### config.mk
export PLATFORM = asap7
export DESIGN_NAME = serial_frame_tx
export DESIGN_NICKNAME = d
export VERILOG_FILES = /design/src/rtl/serial_frame_tx.sv
export SDC_FILE = /design/constraint.sdc
export NUM_CORES = 1
export LEC_CHECK = 0
export CAP_MARGIN = 20
export CORE_MARGIN = 1
export CORE_UTILIZATION = 50
export CORNER = TC
export CTS_CLUSTER_DIAMETER = 50
export CTS_CLUSTER_SIZE = 14
export DETAILED_ROUTE_END_ITERATION = 8
export DONT_BUFFER_PORTS = 1
export GPL_ROUTABILITY_DRIVEN = 0
export PLACE_DENSITY = 0.68
export SYNTH_ARGS = -nofsm -noshare
export SYNTH_HDL_FRONTEND = slang
export SYNTH_SLANG_ARGS = --single-unit
### constraint.sdc
# times in ps, capacitances in fF
create_clock -name CLK_30MHZ -period 450 [get_ports CLK_30MHZ]
set_input_delay 67.5 -clock CLK_30MHZ [delete_from_list [all_inputs] [get_ports CLK_30MHZ]]
set_output_delay 67.5 -clock CLK_30MHZ [all_outputs]
set_load 2 [all_outputs]
### src/rtl/serial_frame_tx.sv
// Framed serial transmitter: a preamble of PRE_LEN ones, then NBYTES frames of
// [8 data bits MSB-first, 0, 1] read from a synchronous-read byte memory.
module serial_frame_tx #(
    parameter int NBYTES  = 721,
    parameter int PRE_LEN = 10,
    parameter int GAP_LEN = 10,
    parameter int AW      = 10
) (
    input  logic          CLK_30MHZ,
    input  logic          RSTN,
    input  logic          START,
    output logic [AW-1:0] MEM_ADDR,
    input  logic [7:0]    MEM_DATA,
    output logic          DOUT,
    output logic          BUSY,
    output logic          DONE
);

    localparam int MAX_LEN = (PRE_LEN > GAP_LEN) ? PRE_LEN : GAP_LEN;
    localparam int CW      = (MAX_LEN > 15) ? $clog2(MAX_LEN + 1) : 4;

    typedef enum logic [2:0] {
        S_IDLE,
        S_PRE,
        S_DATA,
        S_STOP0,
        S_STOP1,
        S_GAP
    } state_t;

    state_t          state_reg;
    logic [CW-1:0]   cnt_reg;
    logic [3:0]      bit_cnt_reg;
    logic [AW-1:0]   byte_cnt_reg;
    logic [7:0]      shreg_reg;
    logic [AW-1:0]   mem_addr_reg;
    logic            dout_reg;
    logic            busy_reg;
    logic            done_reg;

    assign MEM_ADDR = mem_addr_reg;
    assign DOUT     = dout_reg;
    assign BUSY     = busy_reg;
    assign DONE     = done_reg;

    // DOUT is registered, so the MSB of a freshly read byte goes straight to
    // the line and the shift register keeps only the bits still to be sent.
    always_ff @(posedge CLK_30MHZ) begin
        if (!RSTN) begin
            state_reg    <= S_IDLE;
            cnt_reg      <= '0;
            bit_cnt_reg  <= '0;
            byte_cnt_reg <= '0;
            shreg_reg    <= '0;
            mem_addr_reg <= '0;
            dout_reg     <= 1'b0;
            busy_reg     <= 1'b0;
            done_reg     <= 1'b0;
        end else begin
            case (state_reg)
                S_IDLE: begin
                    done_reg     <= 1'b0;
                    mem_addr_reg <= '0;
                    byte_cnt_reg <= '0;
                    cnt_reg      <= '0;
                    if (START) begin
                        state_reg <= S_PRE;
                        dout_reg  <= 1'b1;
                        busy_reg  <= 1'b1;
                    end else begin
                        dout_reg  <= 1'b0;
                        busy_reg  <= 1'b0;
                    end
                end
                S_PRE: begin
                    if (cnt_reg == CW'(PRE_LEN - 1)) begin
                        cnt_reg     <= '0;
                        bit_cnt_reg <= '0;
                        shreg_reg   <= {MEM_DATA[6:0], 1'b0};
                        dout_reg    <= MEM_DATA[7];
                        state_reg   <= S_DATA;
                    end else begin
                        cnt_reg <= cnt_reg + CW'(1);
                    end
                end
                S_DATA: begin
                    // Prefetch the next byte early; the load happens nine cycles later.
                    if (bit_cnt_reg == 4'd0 && byte_cnt_reg != AW'(NBYTES - 1)) begin
                        mem_addr_reg <= byte_cnt_reg + AW'(1);
                    end
                    if (bit_cnt_reg == 4'd7) begin
                        bit_cnt_reg <= '0;
                        dout_reg    <= 1'b0;
                        state_reg   <= S_STOP0;
                    end else begin
                        bit_cnt_reg <= bit_cnt_reg + 4'd1;
                        dout_reg    <= shreg_reg[7];
                        shreg_reg   <= {shreg_reg[6:0], 1'b0};
                    end
                end
                S_STOP0: begin
                    dout_reg  <= 1'b1;
                    state_reg <= S_STOP1;
                end
                S_STOP1: begin
                    if (byte_cnt_reg < AW'(NBYTES - 1)) begin
                        byte_cnt_reg <= byte_cnt_reg + AW'(1);
                        shreg_reg    <= {MEM_DATA[6:0], 1'b0};
                        dout_reg     <= MEM_DATA[7];
                        state_reg    <= S_DATA;
                    end else begin
                        byte_cnt_reg <= '0;
                        mem_addr_reg <= '0;
                        cnt_reg      <= '0;
                        dout_reg     <= 1'b0;
                        busy_reg     <= 1'b0;
                        done_reg     <= 1'b1;
                        state_reg    <= S_GAP;
                    end
                end
                S_GAP: begin
                    done_reg <= 1'b0;
                    if (cnt_reg == CW'(GAP_LEN - 1)) begin
                        cnt_reg   <= '0;
                        state_reg <= S_IDLE;
                    end else begin
                        cnt_reg <= cnt_reg + CW'(1);
                    end
                end
                default: begin
                    state_reg <= S_IDLE;
                    dout_reg  <= 1'b0;
                    busy_reg  <= 1'b0;
                    done_reg  <= 1'b0;
                end
            endcase
        end
    end

endmodule

### asap7_excerpts/config.mk
# From asap7/config.mk (excerpt)
# A value set with ?= is a default, which the design's own settings replace.
export DONT_USE_CELLS          = *x1p*_ASAP7* *xp*_ASAP7*
export DONT_USE_CELLS          += SDF* ICG*
export MIN_ROUTING_LAYER       ?= M2
export MIN_CLK_ROUTING_LAYER   ?= M4
export MAX_ROUTING_LAYER       ?= M7
### asap7_excerpts/tech.lef
# From asap7/lef/asap7_tech_1x_201209.lef (excerpt)
LAYER M1
  TYPE ROUTING ;
  DIRECTION VERTICAL ;
  PITCH 0.036 ;
  WIDTH 0.018 ;
END M1
LAYER M2
  TYPE ROUTING ;
  DIRECTION HORIZONTAL ;
  WIDTH 0.018 ;
  PITCH 0.045 0.036 ;
END M2
LAYER M3
  TYPE ROUTING ;
  DIRECTION VERTICAL ;
  PITCH 0.036 ;
  WIDTH 0.018 ;
END M3
LAYER M4
  TYPE ROUTING ;
  DIRECTION HORIZONTAL ;
  PITCH 0.048 ;
  WIDTH 0.024 ;
END M4
LAYER M5
  TYPE ROUTING ;
  DIRECTION VERTICAL ;
  PITCH 0.048 ;
  WIDTH 0.024 ;
END M5
LAYER M6
  TYPE ROUTING ;
  DIRECTION HORIZONTAL ;
  PITCH 0.064 ;
  WIDTH 0.032 ;
END M6
LAYER M7
  TYPE ROUTING ;
  DIRECTION VERTICAL ;
  PITCH 0.064 ;
  WIDTH 0.032 ;
  TYPE ROUTING ;
  DIRECTION VERTICAL ;
END M7
# From asap7/lef/asap7sc7p5t_28_R_1x_220121a.lef (excerpt)
SITE asap7sc7p5t
  CLASS CORE ;
  SIZE 0.054 BY 0.270 ;
END asap7sc7p5t
### asap7_excerpts/setRC.tcl
# From asap7/setRC.tcl (excerpt)
# Resistance in kohm and capacitance in fF, per um of wire. Final timing uses extracted values instead.
set_layer_rc -layer M2 -resistance 4.62311E-02 -capacitance 1.84542E-01
set_layer_rc -layer M3 -resistance 3.63251E-02 -capacitance 1.53955E-01
set_layer_rc -layer M4 -resistance 2.03083E-02 -capacitance 1.89434E-01
set_layer_rc -layer M5 -resistance 1.93005E-02 -capacitance 1.71593E-01
set_layer_rc -layer M6 -resistance 1.18619E-02 -capacitance 1.76146E-01
set_layer_rc -layer M7 -resistance 1.25311E-02 -capacitance 1.47030E-01
set_wire_rc -signal -resistance 3.23151E-02 -capacitance 1.73323E-01
set_wire_rc -clock -resistance 5.13971E-02 -capacitance 1.44549E-01
### asap7_excerpts/cells.lib
/* An excerpt, not the whole library; the values are those that the flow read. Cells: for some kinds
   of gate, the type with the most instances after synthesis of the first run. Some cells of the
   worst setup path after layout of the first run are included. Delay tables are given for some arcs
   of that path. Units and nominal conditions, the same in each file, are given once. Other cells,
   attributes and tables are omitted. */
/* asap7/lib/NLDM/asap7sc7p5t_AO_RVT_TT_nldm_211120.lib.gz */
library (asap7sc7p5t_AO_RVT_TT_nldm_211120) {
  delay_model : table_lookup;
  capacitive_load_unit (1,ff);
  leakage_power_unit : "1pW";
  time_unit : "1ps";
  voltage_unit : "1V";
  nom_temperature : 25;
  nom_voltage : 0.7;
  operating_conditions (PVT_0P7V_25C) {
    process : 1;
    temperature : 25;
    voltage : 0.7;
  }
  lu_table_template (delay_template_7x7_x1) {
    variable_1 : input_net_transition;
    variable_2 : total_output_net_capacitance;
  }
  cell (AO211x2_ASAP7_75t_R) {
    area : 0.23328;
    pin (Y) {
      direction : output;
      function : "(A1 * A2) + (B) + (C)";
      max_capacitance : 92.16;
      timing () {
        related_pin : "A2";
        timing_sense : positive_unate;
        timing_type : combinational;
        cell_fall (delay_template_7x7_x1) {
          index_1 ("5, 10, 20, 40, 80, 160, 320");
          index_2 ("1.44, 2.88, 5.76, 11.52, 23.04, 46.08, 92.16");
          values ( \
            "23.9478, 27.4083, 33.1295, 43.2008, 62.2367, 99.7721, 174.65", \
            "25.2413, 28.7079, 34.4342, 44.5105, 63.5453, 101.078, 175.958", \
            "27.4297, 30.8908, 36.6227, 46.6959, 65.742, 103.277, 178.157", \
            "30.9921, 34.5087, 40.2125, 50.357, 69.4002, 106.94, 181.807", \
            "36.0542, 39.7079, 45.6873, 55.9627, 75.1567, 112.687, 187.577", \
            "42.7323, 46.6728, 52.9073, 63.4477, 82.7453, 120.381, 195.271", \
            "51.1438, 55.5638, 62.3083, 73.2824, 92.8651, 130.576, 205.586" \
          );
        }
      }
    }
    pin (A1) {
      direction : input;
      capacitance : 0.904652;
      rise_capacitance : 0.889725;
      fall_capacitance : 0.904652;
    }
    pin (A2) {
      direction : input;
      capacitance : 0.85239;
      rise_capacitance : 0.844793;
      fall_capacitance : 0.85239;
    }
    pin (B) {
      direction : input;
      capacitance : 0.820134;
      rise_capacitance : 0.806436;
      fall_capacitance : 0.820134;
    }
    pin (C) {
      direction : input;
      capacitance : 0.859869;
      rise_capacitance : 0.859869;
      fall_capacitance : 0.858046;
    }
  }
}
/* asap7/lib/NLDM/asap7sc7p5t_INVBUF_RVT_TT_nldm_220122.lib.gz */
library (asap7sc7p5t_INVBUF_RVT_TT_nldm_211120) {
  cell (INVx1_ASAP7_75t_R) {
    area : 0.04374;
    leakage_power () {
      value : 51.1588;
    }
    pin (Y) {
      direction : output;
      function : "!A";
      max_capacitance : 46.08;
    }
    pin (A) {
      direction : input;
      capacitance : 0.619928;
      rise_capacitance : 0.619928;
      fall_capacitance : 0.619647;
    }
  }
}
/* asap7/lib/NLDM/asap7sc7p5t_SEQ_RVT_TT_nldm_220123.lib */
library (asap7sc7p5t_SEQ_RVT_TT_nldm_220123) {
  cell (DFFHQNx1_ASAP7_75t_R) {
    area : 0.2916;
    leakage_power () {
      value : 229.737;
    }
    pin (QN) {
      direction : output;
      function : "IQN";
      max_capacitance : 46.08;
    }
    pin (CLK) {
      direction : input;
      capacitance : 0.474736;
      rise_capacitance : 0.474467;
      fall_capacitance : 0.474736;
    }
    pin (D) {
      direction : input;
      capacitance : 0.558822;
      rise_capacitance : 0.558822;
      fall_capacitance : 0.555706;
    }
    ff (IQN,IQNN) {
      clocked_on : "CLK";
      next_state : "!D";
    }
  }
}
/* asap7/lib/NLDM/asap7sc7p5t_SIMPLE_RVT_TT_nldm_211120.lib.gz */
library (asap7sc7p5t_SIMPLE_RVT_TT_nldm_211120) {
  lu_table_template (delay_template_7x7_x1) {
    variable_1 : input_net_transition;
    variable_2 : total_output_net_capacitance;
  }
  cell (AND2x2_ASAP7_75t_R) {
    area : 0.08748;
    leakage_power () {
      value : 149.786;
    }
    pin (Y) {
      direction : output;
      function : "(A * B)";
      max_capacitance : 92.16;
    }
    pin (A) {
      direction : input;
      capacitance : 0.483326;
      rise_capacitance : 0.483326;
      fall_capacitance : 0.470103;
    }
    pin (B) {
      direction : input;
      capacitance : 0.526322;
      rise_capacitance : 0.526025;
      fall_capacitance : 0.526322;
    }
  }
  cell (NAND3x1_ASAP7_75t_R) {
    area : 0.16038;
    pin (Y) {
      direction : output;
      function : "(!A) + (!B) + (!C)";
      max_capacitance : 46.08;
      timing () {
        related_pin : "C";
        timing_sense : negative_unate;
        timing_type : combinational;
        cell_rise (delay_template_7x7_x1) {
          index_1 ("5, 10, 20, 40, 80, 160, 320");
          index_2 ("0.72, 1.44, 2.88, 5.76, 11.52, 23.04, 46.08");
          values ( \
            "14.3308, 17.3499, 23.2327, 34.827, 57.7719, 103.452, 194.66", \
            "15.9856, 19.0814, 24.9986, 36.5961, 59.5413, 105.156, 196.358", \
            "19.6811, 22.6392, 28.6298, 40.2917, 63.1723, 108.762, 199.952", \
            "26.6235, 30.1082, 36.1532, 47.869, 70.7125, 116.105, 207.285", \
            "36.7988, 41.532, 49.5741, 63.0494, 86.2338, 131.619, 222.094", \
            "51.4997, 57.6009, 69.02, 86.9376, 115.85, 161.586, 252.405", \
            "73.8388, 82.1923, 96.8506, 121.216, 160.537, 220.187, 313.753" \
          );
        }
      }
    }
    pin (A) {
      direction : input;
      capacitance : 1.29358;
      rise_capacitance : 1.29249;
      fall_capacitance : 1.29358;
    }
    pin (B) {
      direction : input;
      capacitance : 1.26033;
      rise_capacitance : 1.26033;
      fall_capacitance : 1.20717;
    }
    pin (C) {
      direction : input;
      capacitance : 1.208;
      rise_capacitance : 1.208;
      fall_capacitance : 1.14982;
    }
  }
}
=== Cells and area after synthesis of the first run, for the excerpt's cell types ===
{| class="wikitable"
|+ Instances and area
! library cell !! count !! total area (sq um)
|-
| DFFHQNx1 || 41 || 11.956
|-
| INVx1 || 40 || 1.750
|-
| AND2x2 || 22 || 1.925
|-
| AO211x2 || 7 || 1.633
|-
| NAND3x1 || 2 || 0.321
|-
| types not in the excerpt (26) || 150 || 15.484
|-
| total || 262 || 33.067
|}

=== Slew, load and delay along the final worst setup path of the first run ===
With extracted wires. A load is pins plus wire; the timer also models wire resistance, so a delay can differ from the table's value at that load.

* Path kind: reg-to-reg
* Launch clock arrival: 53.5 ps

{| class="wikitable"
|+ Arcs
! library cell !! timing arc !! edge in and out !! input wire delay (ps) !! input slew (ps) !! output load (fF) !! arc delay (ps) !! arrival at the output (ps)
|-
| DFFHQNx1 || CLK to QN || rise to fall || 0.0 || 37.6 || 5.30 || 79.2 || 132.7
|-
| AO211x2 || A2 to Y || fall to fall || 0.3 || 52.1 || 1.33 || 32.2 || 165.2
|-
| AO21x1 || A2 to Y || fall to fall || 0.1 || 10.9 || 13.73 || 63.5 || 228.8
|-
| NAND3x1 || C to Y || fall to rise || 1.6 || 102.4 || 8.37 || 80.5 || 310.9
|-
| AO211x2 || A2 to Y || rise to rise || 1.2 || 102.1 || 0.58 || 42.5 || 354.6
|-
| OA211x2 || B to Y || rise to rise || 0.1 || 11.1 || 0.59 || 26.0 || 380.6
|}

* Data arrival time: 380.7 ps
* Data required time: 493.5 ps
* Slack: 112.9 ps

==> results of run 1 <==
==> stage by stage <==
| stage | instance area, sq um | total power [mW] |
|---|---|---|
| final | 34.4 | 0.404 |
| after global routing | 34.4 | 0.417 |
| after CTS | 34.4 | 0.404 |
| after detailed placement | 33.8 | 0.352 |
| after global placement | 33.8 | 0.351 |
| after floorplan | 33.1 | 0.339 |
==> kinds of logic after synthesis <==
kind of cell | count (synthesis) | synth area share, %
AO/OA/AOI/OAI | 82 | 29.8
XOR/XNOR | 8 | 3.92
buffers and inverters | 55 | 8.64
flip-flops | 41 | 36.2
AND/OR/NAND/NOR | 76 | 21.5
==> power by group <==
group / switching (mW) / leakage, nW / internal [mW]
logic: 0.101 / 19.7 / 0.0800
clock network: 0.0348 / 0.725 / 0.0216
registers: 0.0222 / 9.06 / 0.144
total: 0.158 / 29.5 / 0.246
==> cells in the mapped netlist, drive strengths merged <==
cell type / count / area, sq um
NAND2: 10 / 0.875
BUF: 14 / 1.05
AOI211: 2 / 0.350
NAND3: 2 / 0.321
XOR2: 3 / 0.481
OR4: 5 / 0.539
XNOR2: 5 / 0.816
OA21: 8 / 0.816
OR3: 5 / 0.437
DFFHQN: 41 / 12.0
OAI21: 5 / 0.583
OR2: 3 / 0.262
OR5: 1 / 0.117
AND5: 2 / 0.233
AND4: 3 / 0.306
AND3: 17 / 1.49
OA211: 14 / 1.63
INV: 41 / 1.81
NOR2: 5 / 0.437
NOR3: 1 / 0.160
OAI22: 1 / 0.146
AO211: 7 / 1.63
AO221: 1 / 0.146
AOI21: 4 / 0.467
AND2: 22 / 1.92
AO32: 20 / 2.33
AO21: 20 / 1.75
==> layout make-up <==
class | instances | share of cell area (%)
Inverter | 41 | 5.25
Tap cell | 58 | 4.91
Sequential cell | 41 | 34.7
Multi-Input combinational cell | 166 | 53.0
Timing Repair Buffer | 1 | 0.254
Clock buffer | 6 | 1.65
Clock inverter | 1 | 0.212
==> path summary, 6_finish.rpt <==
path	endpoint	startpoint	depth (start not counted)
max	shreg_reg[5]$_SDFFE_PN0P_	byte_cnt_reg[5]$_SDFFE_PN0P_	5
min	state_reg[1]$_SDFFE_PN0P_	RSTN	1
max reg2reg	shreg_reg[5]$_SDFFE_PN0P_	byte_cnt_reg[5]$_SDFFE_PN0P_	5
min reg2reg	bit_cnt_reg[3]$_SDFFE_PN0P_	bit_cnt_reg[3]$_SDFFE_PN0P_	2
==> metal layers <==
layer  global-route usage [%]  part of all wire [%]  vias up
M7                          0                     0        -
M6                          0                     0        0
M5                       2.20                   3.6        0
M4                       2.15                   8.0       20
M3                       14.0                    48      108
M2                       16.9                    40     1250
M1                          -                     -      913
==> layout by cell type, fill, tap and decap left out, types with 7 or more instances in the layout <==
| master | n |
|---|---|
| AO21x1 | 20 |
| AO32x1 | 20 |
| NAND2x1 | 10 |
| AO211x2 | 7 |
| OA211x2 | 14 |
| OA21x2 | 8 |
| AND2x2 | 22 |
| DFFHQNx1 | 41 |
| INVx1 | 40 |
| AND3x1 | 17 |
==> impl_metrics.csv, run 1 <==
group,metric,value,unit
cells_and_area,n_fill_cell,324,
sta,setup_viol,0,
setup_path,path_cells,"AO211x2, AO21x1, NAND3x1, AO211x2, OA211x2",
cells_and_area,multiInputGateArea,18.3,sq um
drt,wl_per_cell,1.88,um
sta,hold_viol,0,
cells_and_area,fin_util,54.3,%
clocking,clock-sinks,41,
yosys,syn-mean-instance-area,0.126,sq um
cells_and_area,nNetsFinal,267,
drt,drtIter0Drc,73,
setup_path,max_stage_delay,81,ps
placement,dpl.cell_count,307,
floorplanning,rows,29,
cells_and_area,syn_to_final_growth,4.15,%
clocking,cts.clk_slew.worst_paths,38,ps
yosys,yosysSeqAreaShare,36.2,%
cells_and_area,n_antenna_cell,0,
drt,drt-total-wl,591,um
yosys,ys_types,31,
drt,vias,2291,
clocking,cts_tree,"done",
drt,via_per_inst,7.30,
sta,tns,0,ps
job,maxCapViolCount,0,
setup_path,critPathTopFamily,"compound AO/OA/AOI/OAI gates",
floorplanning,die_area,103,sq um
sta,tightestPinTransition,136,ps
yosys,synth-seq-cells,41,
clocking,cts_buffers,5,
floorplanning,start_util,52.1,%
sta,drv_slew,0,
global_routing,grt.total_usage,7.25,%
sta,min_period,337,ps
placement,place.detailed.hpwl,412,um
sta,finalCritPeriodShare,74.9,%
drt,wl_m4,47,um
drt,drtPass1Iterations,4,
floorplanning,design.core.area,63.4,sq um
setup_path,rrSetupSlack,113,ps
setup_path,critPathMostFrequentCell,"AO211x2",
placement,io_buffers,0,
drt,antenna_left,0,
setup_path,worst-setup-path-type,"reg2reg",
pwr,p_per_area,11700,nW/um^2
floorplanning,ios,24,
yosys,yosys_warnings,1,
setup_path,critPathLaunchType,"register",
drt,drt_drc_violations_left,0,
global_routing,grt_pass1_wl,944,um
sta,finClkSkew,5.98,ps
setup_path,required,494,ps
pwr,p_leak,29.5,nW
sta,fmaxAchievable,2.97,GHz
yosys,syn_inst,262,
cells_and_area,drive_gt1_share,28.1,%
pwr,ir_worst_vdd,2750,uV
global_routing,grt_pass1_vias,2043,
drt,wl_m2,237,um
outcome,outcome,"finished clean",
cells_and_area,seq_area,12.0,sq um
drt,dr_wl_m3,285,um
global_routing,grt_max_degree,42,
sta,holdWs,8.22,ps
placement,pre_cts_ws,116,ps
cells_and_area,fin_cells,314,
clocking,cts_setup_buffers,0,
clocking,ctsLongestPathBuffers,2,
setup_path,crit_path_end_kind,"register",
floorplanning,die_h,10.1,um
worst_hold_path,hold_class,"in2reg",
clocking,cts_resized,0,
clocking,cts_root_buf,"BUFx2",
setup_path,crit_buf_inv,0,
sta,rsz0062_at_grt,"false",
setup_path,path_max_fanout,18,
clocking,hold_buffers,0,
yosys,synth_fp_nets,273,
yosys,synth_area,33.1,sq um
setup_path,critPathArrivalTime,381,ps
setup_path,crit_slowest_cell,"NAND3x1",
clocking,cts_max_level,2,
clocking,clk_latency,54,ps
floorplanning,die_w,10.1,um
sta,final.setup.worst_slack,113,ps
global_routing,grt_overflow,0,
sta,relSlewSlack,57.4,%
(Power assumes the default switching activity.)
==> run 2: changes to the inputs <==
--- a/config.mk
+++ b/config.mk
@@ -5,6 +5,7 @@
 export SDC_FILE = /design/constraint.sdc
 export NUM_CORES = 1
 export LEC_CHECK = 0
+export ABC_AREA = 1
 export CAP_MARGIN = 20
 export CORE_MARGIN = 1
 export CORE_UTILIZATION = 50
==> constraint.sdc (replaced) <==
# times in ps, capacitances in fF
create_clock -name CLK_30MHZ -period 320 [get_ports CLK_30MHZ]
set_input_delay 48 -clock CLK_30MHZ [delete_from_list [all_inputs] [get_ports CLK_30MHZ]]
set_output_delay 48 -clock CLK_30MHZ [all_outputs]
set_load 2 [all_outputs]
==> run 2 against run 1 <==
Compared with the run above:
- die area increased by 7.4%
- hold slack worse by 1.4 ps
- non-clock buffer count up 7
- critical path depth grew 1
- routed wire length down 4.7%
- highest routed layer unchanged
- clock skew down 0.13 ps
- via count fell by 3.8%
- register-to-register slack got worse by 94 ps
- worst setup slack worse by 94 ps
==> impl_metrics.csv, run 2 <==
group,metric,value,unit
outcome,outcome,"finished clean",
yosys,synth.area.top_cells,"DFFHQNx1, AOI21x1, OAI21x1",
setup_path,worst-setup-path-type,"reg2reg",
drt,via_per_inst,6.09,
clocking,cts_resized,0,
global_routing,m3_usage,13.1,%
sta,relSlewSlack,60.1,%
yosys,ys_types,29,
yosys,synth_most_common_cell,"INVx1",
drt,antenna_left,0,
cells_and_area,n_antenna_cell,0,
setup_path,path_max_fanout,11,
sta,holdWs,6.77,ps
sta,finClkSkew,5.86,ps
sta,hold_viol,0,
yosys,synth_area,36.1,sq um
sta,finalCritPeriodShare,94.0,%
setup_path,rr_startpoint,"state_reg[0]$_SDFFE_PN0P_",
clocking,clock-sinks,41,
floorplanning,ios,24,
setup_path,crit_slowest_cell,"DFFHQNx1",
drt,wl_m2,233,um
cells_and_area,drive_gt1_share,24.0,%
yosys,synth_common_cells,"INVx1, DFFHQNx1, NAND2x1",
cells_and_area,fin_util,54.2,%
cells_and_area,nNetsFinal,310,
setup_path,critPathLaunchType,"register",
sta,fmaxAchievable,3.32,GHz
cells_and_area,layout_commonest_cell,"INVx1",
clocking,cts_buffers,5,
placement,io_buffers,0,
global_routing,grt_pass1_vias,2193,
sta,setup_viol,0,
global_routing,grt_pass1_wl,953,um
yosys,yosysSeqAreaShare,33.1,%
floorplanning,start_util,51.2,%
setup_path,path_cells,"NAND2x2, BUFx3, INVx1, AOI21x1, OAI21x1, AOI21x1",
floorplanning,die_h,10.5,um
drt,drtPass1Iterations,3,
sta,tns,0,ps
clocking,cts_setup_buffers,0,
setup_path,required,360,ps
clocking,cts.clk_slew.worst_paths,39,ps
yosys,synth-seq-cells,41,
global_routing,top_usage_layer,"M2",
yosys,yosys_warnings,1,
clocking,cts_tree,"done",
setup_path,critPathMostFrequentCell,"AOI21x1",
pwr,ir_worst_vdd,3410,uV
yosys,synth_fp_nets,306,
global_routing,m4_usage,2.35,%
clocking,cts_root_buf,"BUFx2",
cells_and_area,final_cell_mix,"INVx1, DFFHQNx1, NAND2x1, AOI21x1, OAI21x1",
clocking,ctsLongestPathBuffers,2,
setup_path,critPathTopFamily,"compound AO/OA/AOI/OAI gates",
worst_hold_path,hold_class,"in2reg",
yosys,synth_top_flop_cell,"DFFHQNx1",
yosys,async_flop_share,0,%
floorplanning,die_w,10.5,um
setup_path,critPathArrivalTime,340,ps
global_routing,grt_max_degree,20,
global_routing,grt_overflow,0,
setup_path,timing.rr.end,"MEM_ADDR[9]$_SDFFE_PN0P_",
sta,tightestPinTransition,128,ps
floorplanning,die_area,110,sq um
sta,rsz0062_at_grt,"false",
setup_path,rrSetupSlack,19,ps
clocking,clk_latency,56,ps
yosys,syn-mean-instance-area,0.122,sq um
yosys,yosysTopAreaCell,"DFFHQNx1",
pwr,p_per_area,15900,nW/um^2
global_routing,m2_usage,15.0,%
floorplanning,design.core.area,70.5,sq um
pwr,p_leak,32.2,nW
clocking,cts_max_level,2,
setup_path,max_stage_delay,92,ps
drt,drtIter0Drc,32,
setup_path,crit_buf_inv,2,
worst_hold_path,hold_path_startpoint,"RSTN",
drt,dr_wl_m3,268,um
setup_path,crit_path_end_kind,"register",
drt,drt_drc_violations_left,0,
placement,dpl.cell_count,351,
placement,place_area,37.3,sq um
cells_and_area,n_fill_cell,410,
drt,wl_per_cell,1.56,um
drt,drt-total-wl,563,um
placement,place.detailed.hpwl,413,um
cells_and_area,final_area,38.2,sq um
drt,vias,2203,
floorplanning,rows,31,
cells_and_area,fin_cells,362,
job,maxCapViolCount,0,
global_routing,grt.total_usage,6.69,%
setup_path,cp.depth,6,
sta,min_period,301,ps
yosys,synth_top_area_share,33.1,%
setup_path,reg2reg_depth,6,
yosys,syn_inst,295,
drt,wl_m4,45,um
sta,drv_slew,0,
worst_hold_path,holdPathStages,1,
cells_and_area,syn_to_final_growth,5.81,%
worst_hold_path,whs_endpoint,"byte_cnt_reg[0]$_SDFFE_PN0P_",
run 2: layer usage:
metal	up-vias	share of wire [%]
M7	-	0
M6	0	0
M5	0	2.8
M4	17	8.0
M3	73	48
M2	1167	41
M1	946	-
run 2: what timing repair did:
action                                  CTS  global route
hold buffers                              2             1
hold endpoints to repair                 17             3
endpoints found under the setup margin    0             0
run 2: worst max path at each step:
stage                           endpoint  slack (ps)                      start
6_report        MEM_ADDR[9]$_SDFFE_PN0P_          19  state_reg[0]$_SDFFE_PN0P_
5_1_grt         MEM_ADDR[4]$_SDFFE_PN0P_           8  state_reg[0]$_SDFFE_PN0P_
4_1_cts        shreg_reg[3]$_SDFFE_PN0P_          20  state_reg[0]$_SDFFE_PN0P_
3_5_place_dp   shreg_reg[3]$_SDFFE_PN0P_          23  state_reg[0]$_SDFFE_PN0P_
3_3_place_gp    MEM_ADDR[4]$_SDFFE_PN0P_          25  state_reg[0]$_SDFFE_PN0P_
2_1_floorplan  shreg_reg[3]$_SDFFE_PN0P_          63  state_reg[1]$_SDFFE_PN0P_
run 2: cell families (layout without fill, tap and decap cells):
family | count (synthesis) | after routing | share of synthesized area (%)
simple gates | 111 | 111 | 31.0
compound gates | 77 | 77 | 23.8
buf+inv | 60 | 65 | 9.48
flops | 41 | 41 | 33.1
xor+xnor | 6 | 6 | 2.66
run 2: area by class of cell:
type / count / area (sq um) / share of cell area (%)
multi-input combinational: 194 / 20.7 / 54.3
sequential: 41 / 12.0 / 31.3
inverter: 49 / 2.29 / 5.99
tap: 62 / 1.81 / 4.73
timing repair buffer: 8 / 0.714 / 1.87
clock buffer: 6 / 0.569 / 1.49
clock inverter: 2 / 0.146 / 0.381
run 2: worst register-to-register path: stages, from the launching register on:
cell and delay [ps]:
DFFHQNx1 92, NAND2x2 30, BUFx3 33, INVx1 28, AOI21x1 65, OAI21x1 25, AOI21x1 14
run 2: report_power, final:
group | leakage, nW | internal, mW | switching [mW] | total [mW]
clock network | 0.801 | 0.0317 | 0.0526 | 0.0842
registers | 9.06 | 0.198 | 0.0287 | 0.227
logic | 22.3 | 0.118 | 0.177 | 0.295
run 2: metrics by stage:
step           worst slack (ps)  power (mW)
6_report                   19.2       0.607
5_1_grt                    7.56       0.629
4_1_cts                    19.6       0.609
3_5_place_dp               22.8       0.528
3_3_place_gp               25.4       0.527
2_1_floorplan              62.9       0.518
==> run 3: changes to the inputs <==
--- a/config.mk
+++ b/config.mk
@@ -6,16 +6,16 @@
 export NUM_CORES = 1
 export LEC_CHECK = 0
 export ABC_AREA = 1
+export BUFFER_PORTS_ARGS = -buffer_cell BUFx2_ASAP7_75t_R
 export CAP_MARGIN = 20
-export CORE_MARGIN = 1
+export CORE_MARGIN = 0.5
 export CORE_UTILIZATION = 50
 export CORNER = TC
 export CTS_CLUSTER_DIAMETER = 50
 export CTS_CLUSTER_SIZE = 14
 export DETAILED_ROUTE_END_ITERATION = 8
-export DONT_BUFFER_PORTS = 1
 export GPL_ROUTABILITY_DRIVEN = 0
-export PLACE_DENSITY = 0.68
+export PLACE_DENSITY = 0.71
 export SYNTH_ARGS = -nofsm -noshare
 export SYNTH_HDL_FRONTEND = slang
 export SYNTH_SLANG_ARGS = --single-unit
==> run 3 against run 2 <==
Compared with the run above:
- routed wire length decreased by 3.4%
- combinational power rose by 1%
- flip-flop and latch count stayed put
- critical path depth did not move
- core utilization is 2.1 points higher
- via count grew 4.3%
- clock skew increased by 0.51 ps
- clock power decreased by 5.6%
- sequential power barely moved
- fmax rose by 2.1%
==> impl_metrics.csv, run 3 (synthesized netlist as in run 2, its figures left out) <==
group,metric,value,unit
outcome,outcome,"finished clean",
placement,place.detailed.hpwl,425,um
cells_and_area,final_cell_mix,"INVx1, DFFHQNx1, NAND2x1, BUFx2",
clocking,cts_root_buf,"BUFx2",
pwr,ir_worst_vdd,5640,uV
sta,min_period,295,ps
placement,io_buffers,23,
drt,via_per_inst,6.00,
sta,finClkSkew,6.37,ps
clocking,clk_latency,54,ps
setup_path,required,360,ps
sta,final.setup.worst_slack,25.2,ps
sta,relSlewSlack,60.8,%
setup_path,crit_start,"state_reg[0]$_SDFFE_PN0P_",
sta,fmaxAchievable,3.39,GHz
cells_and_area,layout_commonest_cell,"INVx1",
floorplanning,rows,31,
worst_hold_path,hold_path_startpoint,"MEM_DATA[7]",
pwr,p_per_area,15300,nW/um^2
pwr,netSwitchingPower,0.254,mW
pwr,p_leak,34.3,nW
sta,tightestPinTransition,125,ps
setup_path,critPathLaunchType,"register",
sta,finalCritPeriodShare,92.1,%
placement,place_area,39.1,sq um
drt,drtIter0Drc,20,
setup_path,max_stage_delay,92,ps
clocking,cts_tree,"done",
setup_path,crit_path_end_kind,"register",
drt,drt-total-wl,544,um
drt,vias,2298,
pwr,p_int,0.352,mW
clocking,clock-sinks,41,
setup_path,crit_slowest_cell,"DFFHQNx1",
setup_path,rr_startpoint,"state_reg[0]$_SDFFE_PN0P_",
job,maxCapViolCount,0,
floorplanning,die_w,9.50,um
setup_path,path_max_fanout,11,
cells_and_area,drive_gt1_share,29.0,%
global_routing,grt_pass1_wl,946,um
drt,drt_drc_violations_left,0,
setup_path,critPathMostFrequentCell,"AOI21x1",
pwr,switching_share,42.0,%
global_routing,grt_overflow,0,
clocking,cts_setup_buffers,0,
clocking,ctsLongestPathBuffers,2,
clocking,hold_buffers,0,
setup_path,critPathArrivalTime,335,ps
floorplanning,ios,24,
global_routing,grt_pass1_vias,2223,
clocking,cts_max_level,2,
pwr,p_seq_share,37.5,%
worst_hold_path,hold_class,"in2reg",
drt,antenna_left,0,
clocking,cts_buffers,5,
cells_and_area,n_fill_cell,403,
cells_and_area,final_area,39.7,sq um
sta,drv_slew,0,
cells_and_area,nNetsFinal,332,
cells_and_area,syn_to_final_growth,9.97,%
global_routing,grt.total_usage,8.27,%
floorplanning,die_area,90.3,sq um
cells_and_area,n_antenna_cell,0,
drt,wl_per_cell,1.42,um
floorplanning,die_h,9.50,um
pwr,clkPwrFrac,13.1,%
floorplanning,start_util,51.2,%
setup_path,worst-setup-path-type,"reg2reg",
sta,hold_viol,0,
pwr,p_comb_share,49.4,%
clocking,cts.clk_slew.worst_paths,37,ps
sta,tns,0,ps
clocking,cts_resized,0,
global_routing,grt_max_degree,20,
drt,drtPass1Iterations,2,
sta,setup_viol,0,
floorplanning,design.core.area,70.5,sq um
setup_path,path_cells,"NAND2x2, BUFx3, INVx1, AOI21x1, OAI21x1, AOI21x1",
placement,pre_cts_ws,23.8,ps
sta,rsz0062_at_grt,"false",
==> run 3: cell types whose count changed in the layout (fill, tap and decap cells not counted) <==
cell	before	now
BUFx6f	1	0
INVx3	2	1
BUFx2	8	28
BUFx3	4	7
==> run 3: stage by stage <==
stage / hold slack (ps) / utilization (%) / std cells / total power [mW]
after floorplan: 54.3 / - / 295 / 0.518
after global placement: 57.0 / 55.4 / 376 / 0.533
after detailed placement: 57.2 / 55.4 / 376 / 0.536
after CTS: 11.5 / 56.3 / 383 / 0.610
after global routing: 8.50 / 56.3 / 383 / 0.629
final: 13.3 / 56.3 / 383 / 0.606
==> run 3: path summary, 6_finish.rpt <==
| check | cells past startpoint | endpoint | slack (ps) |
|---|---|---|---|
| worst max-delay path | 6 | MEM_ADDR[1]$_SDFFE_PN0P_ | 25 |
| worst min-delay path | 3 | DOUT$_SDFFE_PN0P_ | 13 |
| worst max register to register | 6 | MEM_ADDR[1]$_SDFFE_PN0P_ | 25 |
| worst min register to register | 1 | bit_cnt_reg[2]$_SDFFE_PN0P_ | 56 |
==> run 3: final cells by class <==
| class | count | area, sq um | share of cell area (%) |
|---|---|---|---|
| inverter | 49 | 2.29 | 5.76 |
| clock buffer | 6 | 0.569 | 1.43 |
| tap | 62 | 1.81 | 4.55 |
| sequential | 41 | 12.0 | 30.1 |
| clock inverter | 1 | 0.0729 | 0.183 |
| timing repair buffer | 30 | 2.29 | 5.76 |
| multi-input combinational | 194 | 20.7 | 52.2 |
==> run 3: power by group through the flow <==
stage,clock network [mW],logic (mW),registers [mW]
6_report,0.0795,0.299,0.227
4_1_cts,0.0807,0.302,0.228
3_3_place_gp,0,0.298,0.235
3_5_place_dp,0,0.301,0.235
2_1_floorplan,0,0.291,0.227
5_1_grt,0.0849,0.315,0.229
==> run 3: worst max-delay path: cells and delay by family, from the launching register on <==
| kind | cells | cell delay (ps) |
|---|---|---|
| AND/OR/NAND/NOR | 1 | 29 |
| flip-flops | 1 | 92 |
| buffers and inverters | 2 | 59 |
| AO/OA/AOI/OAI | 3 | 96 |
==> run 3: per-layer routing <==
layer | routed length [um] | track usage, % | vias to the layer above
M1 | - | - | 989
M6 | 0 | 0 | 0
M5 | 9 | 1.68 | 0
M2 | 230 | 19.3 | 1206
M7 | 0 | 0 | -
M3 | 272 | 16.8 | 84
M4 | 31 | 2.30 | 19
